## config.mk

```make
export PLATFORM = asap7
export DESIGN_NAME = typing_game_ctrl
export DESIGN_NICKNAME = d
export VERILOG_FILES = /design/src/rtl/typing_game_pkg.sv /design/src/rtl/typing_key_filter.sv /design/src/rtl/typing_game_ctrl.sv
export SDC_FILE = /design/constraint.sdc
export NUM_CORES = 2
export LEC_CHECK = 0
export ABC_AREA = 1
export BUFFER_PORTS_ARGS = -buffer_cell BUFx2_ASAP7_75t_R
export CAP_MARGIN = 20
export CORE_MARGIN = 1.5
export CORE_UTILIZATION = 60
export CORNER = TC
export CTS_CLUSTER_DIAMETER = 50
export DETAILED_ROUTE_END_ITERATION = 10
export GPL_TIMING_DRIVEN = 0
export HOLD_SLACK_MARGIN = 2.0
export PLACE_DENSITY_LB_ADDON = 0.12
export SYNTH_ARGS = -nofsm -noshare
export SYNTH_HDL_FRONTEND = slang
export SYNTH_SLANG_ARGS = --single-unit
```

## constraint.sdc

```tcl
# times in ps, capacitances in fF
create_clock -name clk -period 1730 [get_ports clk]
set_input_delay 173 -clock clk [delete_from_list [all_inputs] [get_ports clk]]
set_output_delay 173 -clock clk [all_outputs]
set_load 1 [all_outputs]
```

## src/rtl/typing_game_pkg.sv

```systemverilog
// Shared types and constants for the typing game controller.
// State encoding matches the state output seen by the display drivers.
package typing_game_pkg;

  typedef enum logic [2:0] {
    ST_IDLE  = 3'd0,
    ST_RUN   = 3'd1,
    ST_PAUSE = 3'd2,
    ST_WIN   = 3'd3,
    ST_LOSE  = 3'd4
  } state_e;

  localparam int KEY_RELEASE = 53;
  localparam int KEY_SHIFT   = 55;

  function automatic logic [15:0] sat_inc16(input logic [15:0] v);
    return (v == 16'hFFFF) ? v : v + 16'd1;
  endfunction

endpackage

```

## src/rtl/typing_key_filter.sv

```systemverilog
// Keystroke filter: turns the level key code into one accept per press.
// Release/shift clear the memory so a repeated letter can register again.
module typing_key_filter
  import typing_game_pkg::*;
#(
  parameter int CHAR_W  = 6,
  parameter int KEY_MAX = 52
) (
  input  logic              clk,
  input  logic              rst_n,
  input  logic              en_i,
  input  logic              clr_i,
  input  logic [CHAR_W-1:0] key_i,
  output logic              accept_o
);

  logic [CHAR_W-1:0] last_q;
  logic              is_clr_key;

  assign is_clr_key = (key_i == CHAR_W'(KEY_RELEASE))
                   || (key_i == CHAR_W'(KEY_SHIFT));

  assign accept_o = en_i
                 && (key_i != last_q)
                 && (key_i != '0)
                 && (key_i <= CHAR_W'(KEY_MAX));

  always_ff @(posedge clk or negedge rst_n) begin
    if (!rst_n) begin
      last_q <= '0;
    end else if (clr_i) begin
      last_q <= '0;
    end else if (en_i) begin
      if (is_clr_key)
        last_q <= '0;
      else if (accept_o)
        last_q <= key_i;
    end
  end

endmodule

```

## src/rtl/typing_game_ctrl.sv

```systemverilog
// Typing game controller: target text, cursor, mistakes, countdown
// and the IDLE/RUN/PAUSE/WIN/LOSE sequence. All outputs registered.
module typing_game_ctrl
  import typing_game_pkg::*;
#(
  parameter int N_CHARS   = 200,
  parameter int CHAR_W    = 6,
  parameter int KEY_MAX   = 52,
  parameter int ERR_LIMIT = 0,
  parameter int TIME_W    = 27,
  parameter int TIME_INIT = 1200,
  parameter int TIME_STEP = 10,
  localparam int CUR_W    = $clog2(N_CHARS + 1)
) (
  input  logic                      clk,
  input  logic                      rst,
  input  logic [CHAR_W-1:0]         key_code,
  input  logic [N_CHARS*CHAR_W-1:0] text_in,
  input  logic                      text_load,
  input  logic                      btn_up,
  input  logic                      btn_down,
  input  logic                      btn_go,
  input  logic                      btn_pause,
  input  logic                      tick,
  output logic [2:0]                state,
  output logic [CUR_W-1:0]          cursor,
  output logic [15:0]               err_cnt,
  output logic [TIME_W-1:0]         time_set,
  output logic [TIME_W-1:0]         time_left,
  output logic                      clock_go,
  output logic                      hit,
  output logic                      miss
);

  localparam logic [TIME_W-1:0] STEP   = TIME_W'(TIME_STEP);
  localparam logic [TIME_W-1:0] UP_MAX = {TIME_W{1'b1}} - STEP;
  localparam logic [16:0]       ERR_LIM = 17'(ERR_LIMIT);

  state_e                    st_q, st_d;
  logic [CUR_W-1:0]          cur_q, cur_d;
  logic [15:0]               err_q, err_d;
  logic [TIME_W-1:0]         tset_q, tset_d;
  logic [TIME_W-1:0]         tleft_q, tleft_d;
  logic [N_CHARS*CHAR_W-1:0] text_q, text_d;
  logic                      hit_q, hit_d;
  logic                      miss_q, miss_d;
  logic                      cg_q;
  logic [1:0]                up_q, dn_q;

  logic              up_rise, dn_rise;
  logic              accept, key_ok, key_bad;
  logic              is_final, err_trip;
  logic [CHAR_W-1:0] cur_char;

  assign up_rise = up_q[0] & ~up_q[1];
  assign dn_rise = dn_q[0] & ~dn_q[1];

  typing_key_filter #(
    .CHAR_W  (CHAR_W),
    .KEY_MAX (KEY_MAX)
  ) u_filter (
    .clk      (clk),
    .rst_n    (rst),
    .en_i     (st_q == ST_RUN),
    .clr_i    ((st_q == ST_PAUSE) && btn_go),
    .key_i    (key_code),
    .accept_o (accept)
  );

  always_comb begin
    cur_char = '0;
    for (int i = 0; i < N_CHARS; i++)
      if (cur_q == CUR_W'(i))
        cur_char = text_q[i*CHAR_W +: CHAR_W];
  end

  assign key_ok   = accept && (key_code == cur_char);
  assign key_bad  = accept && (key_code != cur_char);
  assign is_final = (cur_q == CUR_W'(N_CHARS - 1));
  assign err_trip = key_bad && (ERR_LIMIT != 0)
                 && (({1'b0, err_q} + 17'd1) == ERR_LIM);

  always_comb begin
    st_d    = st_q;
    cur_d   = cur_q;
    err_d   = err_q;
    tset_d  = tset_q;
    tleft_d = tleft_q;
    text_d  = text_q;
    hit_d   = 1'b0;
    miss_d  = 1'b0;
    unique case (st_q)
      ST_IDLE: begin
        if (text_load)
          text_d = text_in;
        if (up_rise) begin
          if (tset_q <= UP_MAX)
            tset_d = tset_q + STEP;
        end else if (dn_rise) begin
          if (tset_q >= STEP)
            tset_d = tset_q - STEP;
        end else if (btn_go) begin
          st_d = ST_RUN;
        end
        tleft_d = tset_d;
      end
      ST_RUN: begin
        if (key_ok) begin
          hit_d = 1'b1;
          cur_d = cur_q + CUR_W'(1);
        end
        if (key_bad) begin
          miss_d = 1'b1;
          err_d  = sat_inc16(err_q);
        end
        if (tick && (tleft_q != '0))
          tleft_d = tleft_q - TIME_W'(1);
        // Scoring happens regardless of which transition wins.
        if (key_ok && is_final)
          st_d = ST_WIN;
        else if (err_trip)
          st_d = ST_LOSE;
        else if (tleft_q == '0)
          st_d = ST_LOSE;
        else if (btn_pause)
          st_d = ST_PAUSE;
      end
      ST_PAUSE: begin
        if (btn_go)
          st_d = ST_RUN;
      end
      ST_WIN, ST_LOSE: begin
        if (btn_go) begin
          st_d    = ST_IDLE;
          cur_d   = '0;
          err_d   = '0;
          tleft_d = tset_q;
        end
      end
      default: st_d = ST_IDLE;
    endcase
  end

  always_ff @(posedge clk or negedge rst) begin
    if (!rst) begin
      st_q    <= ST_IDLE;
      cur_q   <= '0;
      err_q   <= '0;
      tset_q  <= TIME_W'(TIME_INIT);
      tleft_q <= TIME_W'(TIME_INIT);
      text_q  <= '0;
      hit_q   <= 1'b0;
      miss_q  <= 1'b0;
      cg_q    <= 1'b0;
      up_q    <= 2'b00;
      dn_q    <= 2'b00;
    end else begin
      st_q    <= st_d;
      cur_q   <= cur_d;
      err_q   <= err_d;
      tset_q  <= tset_d;
      tleft_q <= tleft_d;
      text_q  <= text_d;
      hit_q   <= hit_d;
      miss_q  <= miss_d;
      cg_q    <= (st_d == ST_RUN);
      up_q    <= {up_q[0], btn_up};
      dn_q    <= {dn_q[0], btn_down};
    end
  end

  assign state     = st_q;
  assign cursor    = cur_q;
  assign err_cnt   = err_q;
  assign time_set  = tset_q;
  assign time_left = tleft_q;
  assign clock_go  = cg_q;
  assign hit       = hit_q;
  assign miss      = miss_q;

endmodule

```

==> After elaboration in Yosys (flattened, before gate mapping) <==
Cells that the tools add are included.
{ "op_classes": {"n_bitwise": 4, "n_reduce_logical": 24, "add_sub_neg": 5, "eq_ne": 215, "muxes": 230, "n_lt_le_gt_ge": 3} }
{ "op_table": {"columns": ["op", "n"], "rows": [
  ["6-bit two-way mux", 204],
  ["8-bit == test (second input constant)", 72],
  ["8-bit by 7-bit == test with 1-bit output (second input constant)", 64],
  ["8-bit by 6-bit == test with 1-bit output (second input constant)", 32],
  ["27-bit two-way mux", 6],
  ["8-bit by 5-bit == test with 1-bit output (second input constant)", 16],
  ["27-bit one-hot mux with 3 select lines", 1],
  ["8-bit by 4-bit == test with 1-bit output (second input constant)", 8],
  ["16-bit two-way mux", 3],
  ["8-bit by 3-bit == test with 1-bit output (second input constant)", 4],
  ["16-bit one-hot mux with 2 select lines", 1],
  ["27-bit by 4-bit adder with 27-bit output (second input constant)", 1],
  ["27-bit by 4-bit >= comparator with 1-bit output (second input constant)", 1],
  ["27-bit less-or-equal comparator (second input constant)", 1],
  ["27-bit zero test", 1],
  ["27-bit nonzero test", 1],
  ["27-bit by 1-bit subtractor with 27-bit output (second input constant)", 1],
  ["27-bit by 4-bit subtractor with 27-bit output (second input constant)", 1],
  ["3-bit two-way mux", 7],
  ["16-bit by 1-bit adder with 16-bit output (second input constant)", 1],
  ["16-bit == test (second input constant)", 1],
  ["8-bit by 2-bit == test with 1-bit output (second input constant)", 2],
  ["8-bit two-way mux", 2],
  ["8-bit one-hot mux with 2 select lines", 1],
  ["other kinds (25)", 49]
]} }
{ "word_totals": {"wordCells": 493, "inputBits": 1214, "ff_bits": 1294} }

==> Longest topological paths before layout <==
{ "depth": {"word_depth": 207, "mapped_depth": 46, "depth_no_buf": 43} }

==> Cells and area by module <==
From an unflattened synthesis, not the netlist that was laid out.
{ "hier_totals": {"hier_cells": 6935, "area_unflattened_um2": 994.502} }
{ "by_module_without_submodules": {"columns": ["module", "cells_per_inst", "area_per_inst_um2", "n_inst", "seq_area_each_um2"], "rows": [
  ["typing_game_ctrl", 6846, 983.844, 1, 487.876],
  ["typing_key_filter", 89, 10.658, 1, 2.274]
]} }

==> Least setup slack after synthesis <==
Ideal clock, no wire load.
{ "synth_timing": {"kind": "register -> register", "from": "reg cur_q[7] (netlist: cursor[7])", "to": "reg err_q[11] (netlist: err_cnt[11])", "period_less_slack_ps": 814.3, "path_buffers": 2, "t_arrival_ps": 794.0, "slack_ps": 915.7, "required_ps": 1709.7, "path_stages_with_launch": 36, "cell_sequence": "DFFASRHQNx1 NAND2x1 OR3x1 BUFx4f NOR2x1 INVx1 NOR2x1 OR5x1 OR5x1 OR3x1 OR5x1 AO21x1 AOI21x1 AND3x1 AOI21x1 NOR3x1 NAND3x1 AOI21x1 OAI21x1 AOI21x1 NAND3x1 NOR3x1 NAND3x1 OR2x2 OAI21x1 NOR2x1 NAND2x1 NOR2x1 INVx1 NOR2x1 OAI21x1 OAI21x1 OAI21x1 BUFx4f AOI21x1 NOR2x2"} }
{ "synth_via": {"elab_chain_cells": 205} }
{ "synth_rtl": {"columns": ["element", "line", "source"], "rows": [
  ["start: declaration", "typing_game_ctrl.sv:40", "logic [CUR_W-1:0] cur_q, cur_d;"],
  ["start signal: assignment", "typing_game_ctrl.sv:159", "cur_q <= cur_d;"],
  ["8-bit zero test", "typing_game_ctrl.sv:73", "if (cur_q == CUR_W'(i))"],
  ["6-bit two-way mux (199 in a row)", "typing_game_ctrl.sv:73", null],
  ["6-bit two-way mux *", "typing_game_ctrl.sv:73", null],
  ["6-bit != test *", "typing_game_ctrl.sv:78", "assign key_bad = accept && (key_code != cur_char);"],
  ["1-bit logical AND *", "typing_game_ctrl.sv:78", null],
  ["2-bit != test (no source line) *", null, null],
  ["4-bit AND reduction (no source line) *", null, null],
  ["end signal: assignment", "typing_game_ctrl.sv:160", "err_q <= err_d;"],
  ["end: declaration", "typing_game_ctrl.sv:41", "logic [15:0] err_q, err_d;"]
]} }
Every way passes the cells marked *; elsewhere a longest branch is shown, timed or not.
A chain may end at the register's enable or synchronous reset.

==> Worst setup path after layout <==
{ "layout_timing": {"from": "reg cur_q[4] (netlist: cursor[4])", "to": "reg cur_q[7] (netlist: cursor[7])"} }
{ "layout_via": {"elab_chain_cells": 205} }
{ "layout_rtl": {"columns": ["element", "line", "source"], "rows": [
  ["8-bit zero test", "typing_game_ctrl.sv:73", null],
  ["6-bit two-way mux (200 in a row)", "typing_game_ctrl.sv:73", null],
  ["6-bit == test", "typing_game_ctrl.sv:77", "assign key_ok = accept && (key_code == cur_char);"],
  ["1-bit logical AND", "typing_game_ctrl.sv:77", null],
  ["2-bit != test (no source line)", null, null],
  ["3-bit AND reduction (no source line)", null, null]
]} }
Parallel ways exist; a longest one is shown, timed or not. The select of a mux whose other input is x is not followed.

==> impl_metrics.toml <==
[outcome]
outcome = "completed"

[die]
initial_core_util = 0.6022
i_o_pin_count = 1298
fp.dieH_um = 43.90
dieArea_sq_mm = 0.001927
fp-row-count = 151
die_w_um = 43.90
core_area_sq_mm = 0.001667

[final_layout]
final_layout_size_suffix_gt1_frac = 0.3218
layout-area-overhead-vs-synth_pct = 19.84
final_area_sq_mm = 0.001203
inserted_diodes = 0
nets = 10950

[worst_hold_path]
whs_endpoint = "dn_q[1]$_DFF_PN0_"
hold_sp = "dn_q[0]$_DFF_PN0_"
worst_hold_path_type = "flip-flop to flip-flop"
holdPathStages = 1

[cts]
cts-htree-levels = 3
cts_resized = 0
clockBufferDepth = 3
clock_tree.root_cell = "BUFx8"
numClockSinks = 1293
postCtsSetupBuffers = 0
postCtsHoldBufs = 0
tritoncts.num_buffers = 72
tritoncts = "done"
clk_transition_reported_paths_ps = 17
worst_skew_pair.late_latency_ps = 121

[sta]
timing_worst_slew_pin_value_ps = 264.3
final-max-slew-violation-count = 0
rsz0062_at_grt = "false"
final_min_period_over_clock_period = 0.6131
fmax_mhz = 942.9
slew_headroom = 0.1740
final_setup_violating_endpoints = 0
finalClockSkew_ps = 14.88
final.min_clock_period_ps = 1061
finalHoldViolations = 0

[route]
dr_total_vias = 87380
postRouteWirelength_um = 39130
m4RoutedLength_um = 9395
routed-wl-m3_um = 16740
detail_route.drc_violations = 0
initial_drc_count = 2660
dr_vias_cell = 8.593
postRouteAntennaNets = 0
detail_route.first_pass.iterations = 8
wl_per_cell_um = 3.848
drt-m2-wl_um = 9906

[synth]
yosysMostFrequentCell = "DFFASRHQNx1"
ys_async_sr_fraction = 1.000
yosys_warnings = 1
synthTopCellsByArea = "DFFASRHQNx1 49%, OA21x2 9.3%, NAND2x1 8.0%"
synth.top_cell.area_share = 0.4884
syn_avg_cell_area_sq_um = 0.1421
synth_ff_type = "DFFASRHQNx1"
ys_types = 51
syn-cell-area_sq_mm = 0.001004
synth.largest_area_cell = "DFFASRHQNx1"
yosysSeqAreaShare = 0.4884
flops_latches_synth = 1293
yosys-top-cells-count = "1293 x DFFASRHQNx1, 921 x NAND2x1, 910 x OA21x2"
syn-instance-count = 7061

[worst_setup_path]
worstSetupStartpointType = "flip-flop"
crit_path_max_incr_delay_ps = 94
cp_common_cell = "AOI21x1"
crit_path_arrival_time_ps = 1154
critical_path.slowest_cell = "DFFASRHQNx1"
rr_endpoint = "cursor[7]$_DFFE_PN0P_"
timing.rr.start = "cursor[4]$_DFFE_PN0P_"
crit_path_max_fanout = 10
critPathKind = "flip-flop to flip-flop"
required_time_at_the_worst_slack_endpoint_ps = 1823
reg2regPathDepth = 35
crit_path_end_kind = "flip-flop"
worst-r2r-setup-slack_ps = 669

[pwr]
power.density_mw_per_mm2 = 3717
power.combinational.fraction = 0.444
cellInternalPower_mw = 2.738
cellLeakagePower_nw = 880.7
switching_power_mw = 1.732
finalPower_mw = 4.471
vdd_drop_max_mv = 1.396
switching_share = 0.3874
share_seq_of_total_power = 0.407
pwr-share-clk = 0.149

[place]
portBuffers = 1292
detailed_place.area_sq_mm = 0.001172
globalplace.congestion = 0.6898
hpwl_um = 31290

[global_route]
maximum_number_of_pins_on_one_net_before_global_route_repair = 100
global_route.overflow_total = 0
track_usage = 0.2324
grt_first_pass_wirelength_um = 52620
via_count_of_the_first_global_routing_pass = 73650

[run]
cap_violations = 0
[metrics by stage]
| stage | TNS [ps] | hold slack [ps] | setup WS [ps] | instances | utilization |
|---|---|---|---|---|---|
| floorplan | 0 | 48.10 | 915.7 | 8353 | - |
| global placement | -1036450 | 55.23 | -1534 | 10020 | 0.6993 |
| detailed placement | 0 | 56.03 | 707.3 | 10040 | 0.7033 |
| CTS | 0 | 47.71 | 705.2 | 10170 | 0.7217 |
| global route | 0 | 50.34 | 664.9 | 10170 | 0.7217 |
| finish | 0 | 50.35 | 669.4 | 10170 | 0.7217 |
[area by class of cell]
class / instances / area (sq um)
plain buffers: 503 / 38.83
clock buffers: 97 / 26.23
clock inverters: 34 / 4.491
fillers: 8848 / 463.8
inverters: 656 / 29.44
multi-input cells: 4607 / 445.2
flip-flops and latches: 1293 / 490.2
well taps: 378 / 11.02
tie cells: 1294 / 56.60
repair buffers: 1307 / 100.9
[placed cells by master, fill, tap and decap left out, types with 10 or more instances in the layout]
| cell type | count |
|---|---|
| AND2x2 | 135 |
| NAND2x2 | 12 |
| OAI22x1 | 17 |
| BUFx4f | 15 |
| BUFx16f | 64 |
| OR3x1 | 532 |
| BUFx2 | 1755 |
| OA21x2 | 910 |
| OAI21x1 | 56 |
| AO221x1 | 30 |
| AO32x1 | 75 |
| OA211x2 | 34 |
| BUFx3 | 13 |
| XOR2x2 | 38 |
| AND4x1 | 40 |
| AO21x1 | 492 |
| NAND3x1 | 39 |
| TIEHIx1 | 1293 |
| OA22x2 | 10 |
| NOR2x1 | 281 |
| AOI21x1 | 92 |
| AND5x1 | 72 |
| INVx4 | 10 |
| INVx3 | 13 |
| BUFx8 | 24 |
| INVx2 | 22 |
| INVx1 | 626 |
| NOR3x2 | 10 |
| AND3x1 | 652 |
| NOR3x1 | 20 |
| OR4x1 | 51 |
| DFFASRHQNx1 | 1293 |
| BUFx24 | 15 |
| NAND2x1 | 921 |
| OR5x1 | 32 |
| NOR2x2 | 23 |
[registers in the layout (all words and copies together), names as in the netlist]
register         cells
time_set            26
clock_go             1
u_filter.last_q      6
text_q            1200
up_q                 2
state                3
hit                  1
miss                 1
err_cnt             16
time_left           27
dn_q                 2
cursor               8
[power by group through the flow]
stage / sequential [mW] / combinational (mW) / clock [mW]
2_1_floorplan: 1.77 / 1.55 / 0
3_3_place_gp: 1.88 / 1.90 / 0
3_5_place_dp: 1.83 / 1.93 / 0
4_1_cts: 1.81 / 1.94 / 0.656
5_1_grt: 1.83 / 2.03 / 0.681
6_report: 1.82 / 1.98 / 0.667
[cells by family after synthesis]
group                     after synthesis  share of synthesized area
and+or+nand+nor                      2825                     0.2594
AOI/OAI and AO/OA                    1742                     0.1777
buffers and inverters                1159                    0.06801
xor gates and xnor gates               40                   0.006392
other                                   2                 0.00008716
DFF                                  1293                     0.4884
[critical path: cells and delay by family (launching register included)]
kind	cells	cell delay (ps)
buf+inv	2	78
simple gates	16	481
compound gates	17	356
flops	1	94
[per-layer routing]
layer  global-route usage  vias to the layer above  share of wire
M5                 0.1027                       68          0.077
M1                      -                    27920              -
M4                 0.1684                     1753           0.24
M3                 0.4177                    11660           0.43
M7                      0                        -              0
M6                      0                        2         0.0014
M2                 0.4770                    45980           0.25
[how the worst max path moves through the flow]
stage	startpoint	endpoint	slack [ps]
finish	cursor[4]$_DFFE_PN0P_	cursor[7]$_DFFE_PN0P_	669
global route	cursor[4]$_DFFE_PN0P_	cursor[7]$_DFFE_PN0P_	665
CTS	cursor[4]$_DFFE_PN0P_	cursor[7]$_DFFE_PN0P_	705
detailed placement	cursor[4]$_DFFE_PN0P_	cursor[5]$_DFFE_PN0P_	707
global placement	rst	time_left[4]$_DFFE_PN1P_	-1534
floorplan	cursor[7]$_DFFE_PN0P_	err_cnt[11]$_DFFE_PN0P_	916
Note: power is estimated with default switching activity, not from simulation.
